File: src/rtl/cmp_sticky_pkg.sv
// cmp_sticky_pkg: relation codes and channel FSM encoding for the sticky comparator
package cmp_sticky_pkg;
  localparam logic [1:0] MODE_EQ = 2'b00;
  localparam logic [1:0] MODE_NE = 2'b01;
  localparam logic [1:0] MODE_GT = 2'b10;
  localparam logic [1:0] MODE_LT = 2'b11;
  typedef enum logic [1:0] {
    ST_IDLE    = 2'b00,
    ST_COUNT   = 2'b01,
    ST_LATCHED = 2'b10
  } state_e;
endpackage

File: src/rtl/cmp_sticky_channel.sv
// cmp_sticky_channel: one comparator lane with HOLD-cycle qualification and a sticky hit flag
module cmp_sticky_channel
  import cmp_sticky_pkg::*;
#(
  parameter int WIDTH = 8,
  parameter int HOLD  = 3
) (
  input  logic             clk,
  input  logic             rst,
  input  logic [WIDTH-1:0] a,
  input  logic [WIDTH-1:0] b,
  input  logic [1:0]       mode,
  input  logic             en,
  input  logic             clr,
  output logic             live,
  output logic             hit,
  output logic             rise
);
  localparam int CW = $clog2(HOLD + 1);
  state_e        st_q, st_d;
  logic [CW-1:0] cnt_q, cnt_d, cnt_inc;
  logic          cond, live_q, hit_q, hit_d;
  assign cond = (mode == MODE_EQ) ? (a == b) :
                (mode == MODE_NE) ? (a != b) :
                (mode == MODE_GT) ? (a > b)  : (a < b);
  assign cnt_inc = cnt_q + CW'(1);
  // Disabled cycles in COUNT fall through the chain untouched, freezing the run.
  always_comb begin
    st_d  = st_q;
    cnt_d = cnt_q;
    if (clr) begin
      st_d  = ST_IDLE;
      cnt_d = '0;
    end else if (st_q == ST_IDLE) begin
      st_d  = (en && cond) ? ((HOLD == 1) ? ST_LATCHED : ST_COUNT) : ST_IDLE;
      cnt_d = (en && cond) ? CW'(1) : '0;
    end else if (st_q == ST_COUNT && en) begin
      st_d  = !cond ? ST_IDLE : (cnt_inc == CW'(HOLD)) ? ST_LATCHED : ST_COUNT;
      cnt_d = cond ? cnt_inc : '0;
    end
  end
  assign hit_d = (st_d == ST_LATCHED);
  assign rise  = hit_d & ~hit_q;
  assign live  = live_q;
  assign hit   = hit_q;
  always_ff @(posedge clk or posedge rst) begin
    if (rst) begin
      st_q   <= ST_IDLE;
      cnt_q  <= '0;
      hit_q  <= 1'b0;
      live_q <= 1'b0;
    end else begin
      st_q   <= st_d;
      cnt_q  <= cnt_d;
      hit_q  <= hit_d;
      live_q <= cond;
    end
  end
endmodule

File: src/rtl/cmp_sticky_detector.sv
// cmp_sticky_detector: multi-channel qualified comparator with sticky hits and first-hit capture
module cmp_sticky_detector
  import cmp_sticky_pkg::*;
#(
  parameter int WIDTH    = 8,
  parameter int CHANNELS = 4,
  parameter int HOLD     = 3
) (
  input  logic                                             clk,
  input  logic                                             rst,
  input  logic [CHANNELS*WIDTH-1:0]                        a,
  input  logic [CHANNELS*WIDTH-1:0]                        b,
  input  logic [1:0]                                       mode,
  input  logic                                             en,
  input  logic                                             clr,
  output logic [CHANNELS-1:0]                              live,
  output logic [CHANNELS-1:0]                              hit,
  output logic                                             any_hit,
  output logic [((CHANNELS > 1) ? $clog2(CHANNELS) : 1)-1:0] first_ch,
  output logic                                             first_valid
);
  localparam int IW = (CHANNELS > 1) ? $clog2(CHANNELS) : 1;
  logic [CHANNELS-1:0] rise;
  logic [IW-1:0]       first_ch_q, rise_idx;
  logic                first_valid_q, any_hit_q;
  for (genvar i = 0; i < CHANNELS; i++) begin : g_ch
    cmp_sticky_channel #(.WIDTH(WIDTH), .HOLD(HOLD)) u_ch (
      .clk  (clk),
      .rst  (rst),
      .a    (a[i*WIDTH +: WIDTH]),
      .b    (b[i*WIDTH +: WIDTH]),
      .mode (mode),
      .en   (en),
      .clr  (clr),
      .live (live[i]),
      .hit  (hit[i]),
      .rise (rise[i])
    );
  end
  // Scan high to low so the lowest rising index wins.
  always_comb begin
    rise_idx = '0;
    for (int i = CHANNELS - 1; i >= 0; i--) if (rise[i]) rise_idx = IW'(i);
  end
  assign any_hit     = any_hit_q;
  assign first_ch    = first_ch_q;
  assign first_valid = first_valid_q;
  always_ff @(posedge clk or posedge rst) begin
    if (rst) begin
      any_hit_q     <= 1'b0;
      first_ch_q    <= '0;
      first_valid_q <= 1'b0;
    end else begin
      any_hit_q <= |hit;
      if (clr) begin
        first_ch_q    <= '0;
        first_valid_q <= 1'b0;
      end else if (!first_valid_q && |rise) begin
        first_ch_q    <= rise_idx;
        first_valid_q <= 1'b1;
      end
    end
  end
endmodule

File: config.mk
export PLATFORM = asap7
export DESIGN_NAME = cmp_sticky_detector
export DESIGN_NICKNAME = d
export VERILOG_FILES = /design/src/rtl/cmp_sticky_pkg.sv /design/src/rtl/cmp_sticky_channel.sv /design/src/rtl/cmp_sticky_detector.sv
export SDC_FILE = /design/constraint.sdc
export NUM_CORES = 1
export LEC_CHECK = 0
export BUFFER_PORTS_ARGS = -buffer_cell BUFx2_ASAP7_75t_R
export CAP_MARGIN = 20
export CELL_PAD_IN_SITES_DETAIL_PLACEMENT = 1
export CELL_PAD_IN_SITES_GLOBAL_PLACEMENT = 1
export CORE_MARGIN = 1
export CORE_UTILIZATION = 45
export CORNER = BC
export CTS_BUF_LIST = BUFx16f_ASAP7_75t_R
export DETAILED_ROUTE_END_ITERATION = 16
export GPL_TIMING_DRIVEN = 0
export PLACE_DENSITY = 0.84
export SLEW_MARGIN = 0
export SYNTH_ARGS = -nofsm -noshare
export SYNTH_HDL_FRONTEND = slang
export SYNTH_SLANG_ARGS = --single-unit
File: constraint.sdc
# times in ps, capacitances in fF
create_clock -name clk -period 970 [get_ports clk]
set_clock_uncertainty 20 [all_clocks]
set_input_delay 242.5 -clock clk [delete_from_list [all_inputs] [get_ports clk]]
set_output_delay 242.5 -clock clk [all_outputs]
set_load 0.5 [all_outputs]
## Word level (Yosys, flattened, before mapping)

Cells that the tools add are included.

- Word-level logic and storage cells: 143
- Bits in registers: 28

- Reductions and logical operators: 22
- Bitwise operators: 8
- Order comparisons: 8
- Muxes and demuxes: 60
- Equality and inequality tests: 22
- Add/subtract/negate cells: 4

Operators by type and width:

| operator | count |
|---|---|
| 2-to-1 mux 2 bit | 42 |
| == test 8 bit | 4 |
| > comparator 8 bit | 4 |
| < comparator 8 bit | 4 |
| != test 8 bit | 4 |
| == test 2 bit (second input constant) | 9 |
| 2-to-1 mux 1 bit | 18 |
| nonzero test 3 bit | 4 |
| == test 2 x 1 -> 1 bit (second input constant) | 5 |
| logical NOT 2 bit | 5 |
| logical AND 1 bit | 9 |
| adder 2 x 1 -> 2 bit (second input constant) | 4 |
| OR reduction 4 bit | 2 |
| bitwise AND 1 bit | 4 |
| inverter 1 bit | 4 |
| nonzero test 2 bit | 1 |
| logical NOT 1 bit | 1 |

## Logic depth before layout (Yosys ltp)

Gate-level depths: netlist (run 1).

- Depth after elaboration: 16
- Gate-level depth with buffers: 11
- Gate-level depth less buffers: 10

## By module

Synthesis (run 1) repeated with hierarchy kept, for this count alone.

- Cell total of the unflattened synthesis: 323
- Area, all modules: 39.818 sq um

Modules (own cells, without submodules):

| module | seq. area each (sq um) | cells each | area each (sq um) | instances |
|---|---|---|---|---|
| cmp_sticky_channel | 2.274 | 75 | 9.200 | 4 |
| cmp_sticky_detector | 1.516 | 23 | 3.018 | 1 |

## Worst setup path after synthesis (run 1)

Ideal clock, no wire load.

- Kind: input -> register
- Start point: input b[7]
- End point: register first_ch_q[0], in the netlist first_ch[0]
- Cell stages on the path: 11
- Setup slack: 465.6 ps
- Library setup time: 15.3 ps
- Data required time: 934.7 ps
- Arrival: 469.1 ps
- Cell sequence: XOR2x1 > AO221x1 > OR4x1 > OR4x2 > XNOR2x2 > AO221x1 > BUFx6f > AND3x1 > AOI21x1 > AO32x1 > OAI22x1

- Longest elaborated chain between the ends: 13

Ends and longest elaborated chain:

| what | RTL line | source |
|---|---|---|
| start, declared | cmp_sticky_detector.sv:12 | `input logic [CHANNELS*WIDTH-1:0] b,` |
| < comparator 8 bit or > comparator 8 bit (tied branches) | cmp_sticky_channel.sv:25 | `(mode == MODE_GT) ? (a > b) : (a < b);` |
| 2-to-1 mux 1 bit | cmp_sticky_channel.sv:25 |  |
| 2-to-1 mux 1 bit | cmp_sticky_channel.sv:24 | `(mode == MODE_NE) ? (a != b) :` |
| 2-to-1 mux 1 bit * | cmp_sticky_channel.sv:23 | `assign cond = (mode == MODE_EQ) ? (a == b) :` |
| via g_ch[0].u_ch.cond | cmp_sticky_channel.sv:22 | `logic cond, live_q, hit_q, hit_d;` |
| 2-to-1 mux 2 bit or logical AND 1 bit (tied branches) | cmp_sticky_channel.sv:38, cmp_sticky_channel.sv:35 |  |
| 2-to-1 mux 2 bit or 2-to-1 mux 1 bit (tied branches) | cmp_sticky_channel.sv:37, cmp_sticky_channel.sv:35 |  |
| 2-to-1 mux 2 bit * | cmp_sticky_channel.sv:34 | `end else if (st_q == ST_IDLE) begin` |
| 2-to-1 mux 2 bit * | cmp_sticky_channel.sv:31 | `if (clr) begin` |
| == test 2 bit * | cmp_sticky_channel.sv:42 | `assign hit_d = (st_d == ST_LATCHED);` |
| bitwise AND 1 bit * | cmp_sticky_channel.sv:43 | `assign rise = hit_d & ~hit_q;` |
| 2-to-1 mux 2 bit or OR reduction 4 bit (tied branches) | cmp_sticky_detector.sv:43, cmp_sticky_detector.sv:58 |  |
| 2-to-1 mux 2 bit or logical AND 1 bit (tied branches) | cmp_sticky_detector.sv:58 | `end else if (!first_valid_q && \|rise) begin` |
| 2-to-1 mux 2 bit or nonzero test 2 bit (tied branches) | - |  |
| end signal, assigned | cmp_sticky_detector.sv:59 | `first_ch_q <= rise_idx;` |
| end, declared | cmp_sticky_detector.sv:24 | `logic [IW-1:0] first_ch_q, rise_idx;` |

The timed path passes the listed nets; every way through them passes the cells marked *. The select of a mux whose other input is x is not followed.
A chain may end at the register's enable or synchronous reset.

## Worst setup path after layout (run 1)

Same ends and word-level chain as after synthesis.

==> results of run 1 <==
==> routing by layer <==
layer  routed length [um]  part of all wire  vias up  track usage
M1                      -                 -     1406            -
M2                    296              0.33     1811       0.1506
M3                    457              0.51      183       0.1754
M4                     87             0.098       42      0.02865
M5                     46             0.052        2      0.02663
M6                      0                 0        0            0
M7                      0                 0        -            0
==> worst reg2reg max path: stages (launching register included) <==
cell	delay, ps
DFFASRHQNx1	45
INVx1	15
OR3x1	30
INVx1	9
AND4x1	22
OA211x2	21
OA31x2	22
AND3x1	23
AO21x2	18
OR4x1	14
AND2x2	14
==> cells by family (layout without fill, tap and decap cells) <==
group                      Yosys count  in the layout  synth area share
adders and majority gates            6              6           0.01837
other                                1             28          0.001021
AOI/OAI and AO/OA                   88             88            0.2613
and+or+nand+nor                    114            114            0.2436
DFF                                 28             28            0.2477
buffers and inverters               93            177            0.1113
xor gates and xnor gates            31             31            0.1167
==> layout by cell type (no fill, tap or decap), types with 14 or more instances in the layout <==
| master | Yosys | final |
|---|---|---|
| NAND2x1 | 28 | 28 |
| INVx1 | 75 | 75 |
| BUFx2 | 14 | 94 |
| OA21x2 | 14 | 14 |
| XNOR2x2 | 21 | 21 |
| DFFASRHQNx1 | 28 | 28 |
| TIEHIx1 | 1 | 28 |
| AO21x1 | 17 | 17 |
| AND3x1 | 15 | 15 |
| AND2x2 | 23 | 23 |
==> state kept, by name, summed over array words and instances, names as in the netlist <==
name             cells
g_ch.u_ch.st_q       8
first_ch             2
g_ch.u_ch.cnt_q      8
any_hit              1
g_ch.u_ch.hit        4
g_ch.u_ch.live       4
first_valid          1
==> layout make-up <==
type	count	area, um2
buffer	18	1.487
clock buffer	3	0.9623
clock inverter	1	0.05832
fill	755	38.93
inverter	75	3.281
multi-input combinational	239	27.43
sequential	28	10.61
tap	70	2.041
tie	28	1.225
timing repair buffer	80	5.832
==> power by group through the flow <==
stage	registers, mW	logic (mW)	clock network [mW]
floorplan	0.0310	0.0346	0
global placement	0.0311	0.0469	0
detailed placement	0.0312	0.0476	0
CTS	0.0307	0.0477	0.0447
global route	0.0308	0.0497	0.0462
finish	0.0307	0.0475	0.0444
==> final timing paths <==
check                                                 endpoint  slack, ps  cells after the start                               from
worst max register to register         first_valid$_DFFE_PP0P_        705                     10  g_ch[1].u_ch.cnt_q[0]$_DFFE_PP0P_
worst max-delay path                   first_ch[0]$_DFFE_PP0P_        467                     12                               b[7]
min in group asynchronous       g_ch[3].u_ch.st_q[1]$_DFF_PP0_        236                      2                                rst
worst min register to register         first_ch[0]$_DFFE_PP0P_         20                      1            first_ch[0]$_DFFE_PP0P_
worst min-delay path                   first_ch[0]$_DFFE_PP0P_         20                      1            first_ch[0]$_DFFE_PP0P_
max in group asynchronous          g_ch[1].u_ch.live$_DFF_PP0_        669                      2                                rst
==> out/qor.yml, run 1 <==
outcome: "complete, no violations"
min_path_type: "reg2reg"
worst_slack_ps: 467.5
wl_per_cell_um: 1.638
areaGrowthSynthToFinish_pct: 23.51
clock_latency_ps: 30
crit_path_start_kind: "input port"
power.total_uw: 122.5
cp_max_fo: 5
drive_above_1_share: 0.4131
clock_sinks: 28
required_ps: 965
cts.repair.resized: 0
start_util: 0.4665
grt_pass1_wl_mm: 1.474
drc: 0
dominantRegCellSynth: "DFFASRHQNx1"
dieArea_um2: 138.3
cts_buffers: 3
p_leak_nw: 29.82
cts_setup_buffers: 0
gp_congestion: 0.5143
totalWireLength_um: 888
cap_violations: 0
path_cells: "BUFx2 > XOR2x1 > AO221x1 > OR4x1 > OR4x2 > XNOR2x2 > AO221x1 > BUFx6f > AND3x1 > AOI21x1 > AO32x1 > OAI22x1"
synthTopCellsByCount: "75 x INVx1, 28 x DFFASRHQNx1, 28 x NAND2x1"
seq_area_frac_synth: 0.2477
fin_cells: 542
track_usage: 0.07874
grt_pass1_vias: 3591
utilization: 0.5762
critPathArrivalTime_ps: 497
critPathBufInv: 2
final_area_um2: 52.93
dr.first_iter.drc_count: 66
ir_drop_mv: 1.001
tightest_slew_ps: 171.4
viasPerCell: 6.354
synth.most_common_cell: "INVx1"
yosysTopAreaCell: "DFFASRHQNx1"
yosysWarnings: 1
cellPowerDensity_nw_per_um2: 2315
place_inst: 538
cts_tree: "built"
row_count: 35
slew_headroom: 0.4644
num_io_pins: 82
num-nets-final: 543
place_area_um2: 51.90
drtAntennaViolNets: 0
pre_cts_ws_ps: 437.8
async_reset_ff_frac: 1.000
cts.clk_slew.worst_paths_ps: 10
grt_max_degree: 29
die_h_um: 11.76
rsz0062_at_grt: "no"
cp-end-kind: "register"
synth_area_leaders: "DFFASRHQNx1 25%, XNOR2x2 7.9%, INVx1 7.7%"
grt-ovfl-total: 0
cts-root-buf: "BUFx16f"
htreeDepth: 1
p_switching_uw: 39.79
critical_path_class: "in2reg"
die_w_um: 11.76
first_pass_iters: 3
seq_power_share: 0.250
dp_hpwl_um: 779.9
synth_seq_cells: 28
synth_cell_types: 40
synth_top_area_share: 0.2477
max_freq_mhz: 1990
min_period_ps: 502.5
syn_area_um2: 42.85
combinationalPowerShare: 0.387
setup_viol: 0
crit_path_top_delay_cell: "OR4x2"
hold_violations: 0
clkPwrFrac: 0.362
num_vias: 3444
finalMaxSlewViolations: 0
crit_top_cell: "AO221x1"
syn_inst: 361
core-area_um2: 91.85
p_int_uw: 82.69
p_sw_frac: 0.3248
cts_hold_buf: 0
syn_area_per_cell_um2: 0.1187
fin_crit_sh: 0.5181
insertedDiodeCount: 0
finalSetupTns_ps: 0
slowest_delay_ps: 38
whs_ps: 19.62
clock_path_buffers: 2
port_buffers: 80
cp_top_family: "compound AO/OA/AOI/OAI gates"
Note: power is estimated with default switching activity, not from simulation.
==> inputs of run 2 (changes only) <==
--- a/config.mk
+++ b/config.mk
@@ -5,17 +5,18 @@
 export SDC_FILE = /design/constraint.sdc
 export NUM_CORES = 1
 export LEC_CHECK = 0
+export ABC_AREA = 1
 export BUFFER_PORTS_ARGS = -buffer_cell BUFx2_ASAP7_75t_R
 export CAP_MARGIN = 20
 export CELL_PAD_IN_SITES_DETAIL_PLACEMENT = 1
 export CELL_PAD_IN_SITES_GLOBAL_PLACEMENT = 1
 export CORE_MARGIN = 1
-export CORE_UTILIZATION = 45
+export CORE_UTILIZATION = 43
 export CORNER = BC
 export CTS_BUF_LIST = BUFx16f_ASAP7_75t_R
 export DETAILED_ROUTE_END_ITERATION = 16
 export GPL_TIMING_DRIVEN = 0
-export PLACE_DENSITY = 0.84
+export PLACE_DENSITY = 0.8
 export SLEW_MARGIN = 0
 export SYNTH_ARGS = -nofsm -noshare
 export SYNTH_HDL_FRONTEND = slang
==> constraint.sdc (replaced) <==
# times in ps, capacitances in fF
create_clock -name clk -period 470 [get_ports clk]
set_clock_uncertainty 20 [all_clocks]
set_input_delay 117.5 -clock clk [delete_from_list [all_inputs] [get_ports clk]]
set_output_delay 117.5 -clock clk [all_outputs]
set_load 0.5 [all_outputs]
==> out/qor.yml, run 2 <==
wl_per_cell_um: 1.417  # was 1.638 um
yosysWarnings: 1  # unchanged
ir_drop_mv: 3.559  # was 1.001 mV
totalWireLength_um: 859  # was 888 um
synth_area_leaders: "DFFASRHQNx1 22%, NOR2x1 11%, NAND2x1 9.8%"  # was DFFASRHQNx1 25%, XNOR2x2 7.9%, INVx1 7.7%
finalSetupTns_ps: 0  # unchanged
fill_cells: 853  # was 755
areaGrowthSynthToFinish_pct: 21.04  # was 23.51%
drive_above_1_share: 0.3396  # was 0.4131
synth.most_common_cell: "INVx1"  # unchanged
syn_area_per_cell_um2: 0.1140  # was 0.1187 um2
final_area_um2: 58.12  # was 52.93 um2
utilization: 0.5379  # was 0.5762
dp_hpwl_um: 778.8  # was 779.9 um
reg.largest.list: "g_ch.u_ch.cnt_q: 8 flops, g_ch.u_ch.st_q: 8 flops"  # unchanged
grt_max_degree: 29  # unchanged
cp-end-kind: "register"  # unchanged
slowest_delay_ps: 25  # was 38 ps
grt_pass1_vias: 3650  # was 3,591
p_leak_nw: 32.85  # was 29.82 nW
dominantRegCellSynth: "DFFASRHQNx1"  # unchanged
combinationalPowerShare: 0.436  # was 0.387
hold_violations: 0  # unchanged
core-area_um2: 108.0  # was 91.85 um2
fin_crit_sh: 0.7303
row_count: 38  # was 35
insertedDiodeCount: 0  # unchanged
viasPerCell: 5.619  # was 6.354
num_vias: 3405  # was 3,444
cts_hold_buf: 0  # unchanged
synthTopCellsByCount: "85 x INVx1, 60 x NOR2x1, 54 x NAND2x1"  # was 75 x INVx1, 28 x DFFASRHQNx1, 28 x NAND2x1
crit_path_start_kind: "input port"  # unchanged
path_cells: "BUFx2 > XNOR2x2 > NAND2x1 > INVx1 > NAND2x1 > NOR2x1 > AND2x2 > OAI21x1 > NAND2x2 > NAND2x2 > NAND2x2 > NOR3x1 > NOR2x1 > AOI21x1 > NAND2x2 > NAND2x2"  # was BUFx2 > XOR2x1 > AO221x1 > OR4x1 > OR4x2 > XNOR2x2 > AO221x1 > BUFx6f > AND3x1 > AOI21x1 > AO32x1 > OAI22x1
synth_top_area_share: 0.2211  # was 0.2477
crit_path_top_delay_cell: "XNOR2x2"  # was OR4x2
min_period_ps: 343.2
critPathBufInv: 2  # unchanged
cp_top_family: "simple AND/OR/NAND/NOR gates"  # was compound AO/OA/AOI/OAI gates
synth_seq_cells: 28  # unchanged
final_cell_mix: "89 x BUFx2, 85 x INVx1, 60 x NOR2x1"  # was 94 x BUFx2, 75 x INVx1, 28 x NAND2x1, 28 x DFFASRHQNx1, 28 x TIEHIx1
dieArea_um2: 157.9  # was 138.3 um2
tightest_slew_ps: 178.8  # was 171.4 ps
critPathArrivalTime_ps: 338  # was 497 ps
p_int_uw: 172.4  # was 82.69 uW
slew_headroom: 0.4412  # was 0.4644
grt-ovfl-total: 0  # unchanged
min_path_type: "reg2reg"  # unchanged
finalMaxSlewViolations: 0  # unchanged
cp_max_fo: 4  # was 5
grt_pass1_wl_mm: 1.545  # was 1.474 mm
syn_area_um2: 48.01  # was 42.85 um2
first_pass_iters: 3  # unchanged
rsz0062_at_grt: "no"  # unchanged
cap_violations: 0  # unchanged
die_h_um: 12.57  # was 11.76 um
syn_inst: 421  # was 361
drtAntennaViolNets: 0  # unchanged
gp_congestion: 0.5479  # was 0.5143
place_area_um2: 57.10  # was 51.90 um2
p_switching_uw: 103.8  # was 39.79 uW
critical_path_class: "in2reg"  # unchanged
p_sw_frac: 0.3757  # was 0.3248
cts.repair.resized: 0  # unchanged
dr.first_iter.drc_count: 46  # was 66
track_usage: 0.07018  # was 0.07874
cts_tree: "built"  # unchanged
cellPowerDensity_nw_per_um2: 4753  # was 2315 nW/um2
final_common_cell: "BUFx2"  # unchanged
clock_path_buffers: 2  # unchanged
clkPwrFrac: 0.331  # was 0.362
setup_viol: 0  # unchanged
htreeDepth: 1  # unchanged
cts.clk_slew.worst_paths_ps: 9  # was 10 ps
drc: 0  # unchanged
max_freq_mhz: 2914
outcome: "complete, no violations"  # unchanged
start_util: 0.4444  # was 0.4665
cts-root-buf: "BUFx16f"  # unchanged
async_reset_ff_frac: 1.000  # unchanged
yosysTopAreaCell: "DFFASRHQNx1"  # unchanged
seq_power_share: 0.233  # was 0.250
num_io_pins: 82  # unchanged
required_ps: 465  # was 965 ps
crit_top_cell: "NAND2x2"  # was AO221x1
synth_cell_types: 35  # was 40
num-nets-final: 601  # was 543
die_w_um: 12.57  # was 11.76 um
seq_area_frac_synth: 0.2211  # was 0.2477
clock_sinks: 28  # unchanged
cts_buffers: 3  # unchanged
clock_latency_ps: 30  # about the same
cts_setup_buffers: 0  # unchanged
port_buffers: 78  # was 80
[run 2: cell types whose count changed after synthesis, sizes merged, moves of 8 or more]
cell   change
AOI21     +20
XOR2      +12
OAI21     +23
NAND2     +39
AND4      -11
AO21      -15
AND2       -8
XNOR2     -13
AO221     -10
OR3       -12
INV       +15
NOR2      +59
[run 2: power groups by stage]
stage	Combinational (mW)	Clock, mW	Sequential [mW]
after CTS	0.122	0.0925	0.0644
after global placement	0.120	0	0.0654
after detailed placement	0.122	0	0.0654
after floorplan	0.0936	0	0.0650
final	0.120	0.0915	0.0643
after global routing	0.127	0.0945	0.0646
[run 2: final timing paths]
kind / start / endpoint / slack (ps) / cells after the start
worst max-delay path: b[10] / first_ch[0]$_DFFE_PP0P_ / 127 / 16
worst min-delay path: first_valid$_DFFE_PP0P_ / first_valid$_DFFE_PP0P_ / 24 / 1
worst max register to register: g_ch[2].u_ch.st_q[0]$_DFF_PP0_ / first_ch[0]$_DFFE_PP0P_ / 223 / 12
worst min register to register: first_valid$_DFFE_PP0P_ / first_valid$_DFFE_PP0P_ / 24 / 1
max in group asynchronous: rst / any_hit$_DFF_PP0_ / 291 / 2
min in group asynchronous: rst / g_ch[3].u_ch.live$_DFF_PP0_ / 111 / 2
[run 2: per-layer routing]
| layer | vias to the layer above | routed length, um | part of all wire | global-route usage |
|---|---|---|---|---|
| M2 | 1775 | 314 | 0.37 | 0.1443 |
| M4 | 34 | 85 | 0.099 | 0.03156 |
| M5 | 0 | 31 | 0.036 | 0.01934 |
| M7 | - | 0 | 0 | 0 |
| M6 | 0 | 0 | 0 | 0 |
| M3 | 126 | 428 | 0.50 | 0.1460 |
| M1 | 1470 | - | - | - |
[run 2: logic make-up (layout without fill, tap and decap cells)]
logic type / after synthesis / after routing / synth area share
AOI/OAI and AO/OA: 82 / 82 / 0.1980
xor gates and xnor gates: 30 / 30 / 0.1017
adders and majority gates: 1 / 1 / 0.002733
buffers and inverters: 103 / 185 / 0.1075
DFF: 28 / 28 / 0.2211
other: 1 / 28 / 0.0009110
and+or+nand+nor: 176 / 176 / 0.3681
[run 2: stage by stage]
step	std cells	hold slack [ps]	total power, mW	setup WS, ps
6_report	606	24.41	0.2762	126.8
5_1_grt	606	25.95	0.2864	116.0
4_1_cts	606	24.46	0.2787	127.6
3_5_place_dp	602	24.24	0.1871	96.88
3_3_place_gp	602	24.04	0.1850	100.4
2_1_floorplan	448	22.30	0.1586	123.8
[run 2: cell type report]
cell class / instances / area (um2) / share of cell area
Sequential cell: 28 / 10.61 / 0.1826
Tie cell: 28 / 1.225 / 0.02107
Clock inverter: 1 / 0.05832 / 0.001004
Clock buffer: 3 / 0.9623 / 0.01656
Multi-Input combinational cell: 289 / 32.19 / 0.5539
Tap cell: 76 / 2.216 / 0.03813
Buffer: 13 / 1.064 / 0.01831
Timing Repair Buffer: 78 / 5.686 / 0.09784
Inverter: 90 / 4.097 / 0.07050
==> inputs of run 3 (changes only) <==
--- a/config.mk
+++ b/config.mk
@@ -11,12 +11,12 @@
 export CELL_PAD_IN_SITES_DETAIL_PLACEMENT = 1
 export CELL_PAD_IN_SITES_GLOBAL_PLACEMENT = 1
 export CORE_MARGIN = 1
-export CORE_UTILIZATION = 43
+export CORE_UTILIZATION = 39
 export CORNER = BC
 export CTS_BUF_LIST = BUFx16f_ASAP7_75t_R
 export DETAILED_ROUTE_END_ITERATION = 16
 export GPL_TIMING_DRIVEN = 0
-export PLACE_DENSITY = 0.8
+export PLACE_DENSITY = 0.77
 export SLEW_MARGIN = 0
 export SYNTH_ARGS = -nofsm -noshare
 export SYNTH_HDL_FRONTEND = slang
==> constraint.sdc (replaced) <==
# times in ps, capacitances in fF
create_clock -name clk -period 305 [get_ports clk]
set_clock_uncertainty 20 [all_clocks]
set_input_delay 76.25 -clock clk [delete_from_list [all_inputs] [get_ports clk]]
set_output_delay 76.25 -clock clk [all_outputs]
set_load 0.5 [all_outputs]
==> out/qor.yml, run 3 (synthesis results as in run 2) <==
r2r_start: "g_ch[2].u_ch.st_q[0]$_DFF_PP0_"  # unchanged
critical_path_class: "in2reg"  # unchanged
track_usage: 0.06795  # was 0.07018
drtAntennaViolNets: 0  # unchanged
num_vias: 3476  # was 3,405
min_from: "first_valid$_DFFE_PP0P_"  # unchanged
row_count: 40  # was 38
num_io_pins: 82  # unchanged
final_area_um2: 58.92  # was 58.12 um2
crit_top_cell: "NAND2x2"  # unchanged
hold_depth: 1  # unchanged
grt-ovfl-total: 0  # unchanged
place_inst: 606  # was 602
r2r_slack_ps: 69  # was 223 ps
grt_pass1_vias: 3819  # was 3,650
reg.largest.list: "g_ch.u_ch.cnt_q: 8 flops, g_ch.u_ch.st_q: 8 flops"  # unchanged
crit_path_start_kind: "input port"  # unchanged
areaGrowthSynthToFinish_pct: 22.71  # was 21.04%
clock_latency_ps: 30  # about the same
dieArea_um2: 171.5  # was 157.9 um2
outcome: "complete, no violations"  # unchanged
cp-end-kind: "register"  # unchanged
start_util: 0.4036  # was 0.4444
die_h_um: 13.10  # was 12.57 um
cts-root-buf: "BUFx16f"  # unchanged
min_period_ps: 296.3
utilization: 0.4952  # was 0.5379
fin_crit_sh: 0.9714
cp_top_family: "simple AND/OR/NAND/NOR gates"  # unchanged
setup_viol: 0  # unchanged
crit_path_top_delay_cell: "OR2x2"  # was XNOR2x2
final_cell_mix: "89 x BUFx2, 83 x INVx1, 60 x NOR2x1"  # was 89 x BUFx2, 85 x INVx1, 60 x NOR2x1
wl_per_cell_um: 1.458  # was 1.417 um
wl_m2_um: 317  # was 314 um
final_common_cell: "BUFx2"  # unchanged
critPathArrivalTime_ps: 292  # was 338 ps
slew_headroom: 0.4445  # was 0.4412
viasPerCell: 5.643  # was 5.619
dr.first_iter.drc_count: 35  # was 46
cp_max_fo: 4  # unchanged
clock_path_buffers: 2  # unchanged
totalWireLength_um: 898  # was 859 um
place_area_um2: 57.21  # was 57.10 um2
core-area_um2: 119.0  # was 108.0 um2
slowest_delay_ps: 23  # was 25 ps
cts_tree: "built"  # unchanged
min_path_type: "reg2reg"  # unchanged
rr_worst_depth: 12  # unchanged
num-nets-final: 607  # was 601
first_pass_iters: 2  # was 3
m4_length_um: 86  # was 85 um
cts_buffers: 3  # unchanged
grt_max_degree: 29  # unchanged
cap_violations: 0  # unchanged
min_to: "first_valid$_DFFE_PP0P_"  # unchanged
gp_congestion: 0.5504  # was 0.5479
fin_cells: 616  # was 606
clock_sinks: 28  # unchanged
wl_m3_um: 466  # was 428 um
rsz0062_at_grt: "no"  # unchanged
drc: 0  # unchanged
hold_violations: 0  # unchanged
grt_pass1_wl_mm: 1.564  # was 1.545 mm
path_cells: "BUFx2 > XNOR2x2 > NAND2x1 > OR2x2 > OAI21x1 > INVx1 > NAND2x1 > NAND2x2 > AOI21x1 > BUFx3 > AND2x6 > NAND3x1 > AOI21x1 > NAND2x2 > NAND2x2"  # was BUFx2 > XNOR2x2 > NAND2x1 > INVx1 > NAND2x1 > NOR2x1 > AND2x2 > OAI21x1 > NAND2x2 > NAND2x2 > NAND2x2 > NOR3x1 > NOR2x1 > AOI21x1 > NAND2x2 > NAND2x2
cellPowerDensity_nw_per_um2: 7327  # was 4753 nW/um2
max_freq_mhz: 3375
critPathBufInv: 3  # was 2
required_ps: 300  # was 465 ps
whs_ps: 24.69  # was 24.41 ps
htreeDepth: 1  # unchanged
port_buffers: 78  # unchanged
insertedDiodeCount: 0  # unchanged
power.total_uw: 431.7  # was 276.2 uW
rr_endpoint: "first_ch[0]$_DFFE_PP0P_"  # unchanged
tightest_slew_ps: 177.8  # was 178.8 ps
cts_hold_buf: 0  # unchanged
die_w_um: 13.10  # was 12.57 um
drive_above_1_share: 0.3526  # was 0.3396
cts.clk_slew.worst_paths_ps: 10  # was 9 ps
ir_drop_mv: 4.876  # was 3.559 mV
finalMaxSlewViolations: 0  # unchanged
p_leak_nw: 33.43  # was 32.85 nW
dp_hpwl_um: 806.7  # was 778.8 um
run 3: cell types whose count changed in the layout (fill, tap and decap cells not counted), sizes merged:
cell / delta
BUF: +6
run 3: metal layers:
metal  vias to the layer above  track usage  share of wire
M7                           -            0              0
M2                        1831       0.1360           0.35
M5                           0      0.01517          0.030
M3                         130       0.1508           0.52
M6                           0            0              0
M4                          35      0.02701          0.096
M1                        1480            -              -
run 3: worst max-delay path by stage:
stage	end	from	cells after the start
6_report	first_ch[0]$_DFFE_PP0P_	b[31]	15
5_1_grt	first_ch[0]$_DFFE_PP0P_	a[23]	16
3_3_place_gp	first_ch[0]$_DFFE_PP0P_	b[10]	16
4_1_cts	first_ch[0]$_DFFE_PP0P_	b[31]	15
2_1_floorplan	first_ch[0]$_DFFE_PP0P_	a[9]	16
3_5_place_dp	first_ch[0]$_DFFE_PP0P_	a[9]	17
run 3: metrics by stage:
stage	worst slack (ps)	TNS, ps
after floorplan	0.07147	0
after global placement	-23.33	-46.40
after detailed placement	-27.25	-59.84
after CTS	2.988	0
after global routing	0.07433	0
final	8.727	0
run 3: cell type report:
class	instances	area, um2
fillers	915	60.06
multi-input cells	289	32.32
flip-flops and latches	28	10.61
repair buffers	84	6.211
inverters	90	4.126
well taps	80	2.333
tie cells	28	1.225
plain buffers	13	1.064
clock buffers	3	0.9623
clock inverters	1	0.05832
run 3: what timing repair did:
action                     4_1_cts  5_1_grt
setup endpoints to repair        0        2
setup buffers                    0        6
resized for setup                0        3
run 3: where the power goes:
part	switching (mW)	internal (mW)	total (mW)
combinational	0.107	0.0837	0.191
clock	0.0508	0.0911	0.142
sequential	0.00507	0.0938	0.0989
total	0.163	0.269	0.432
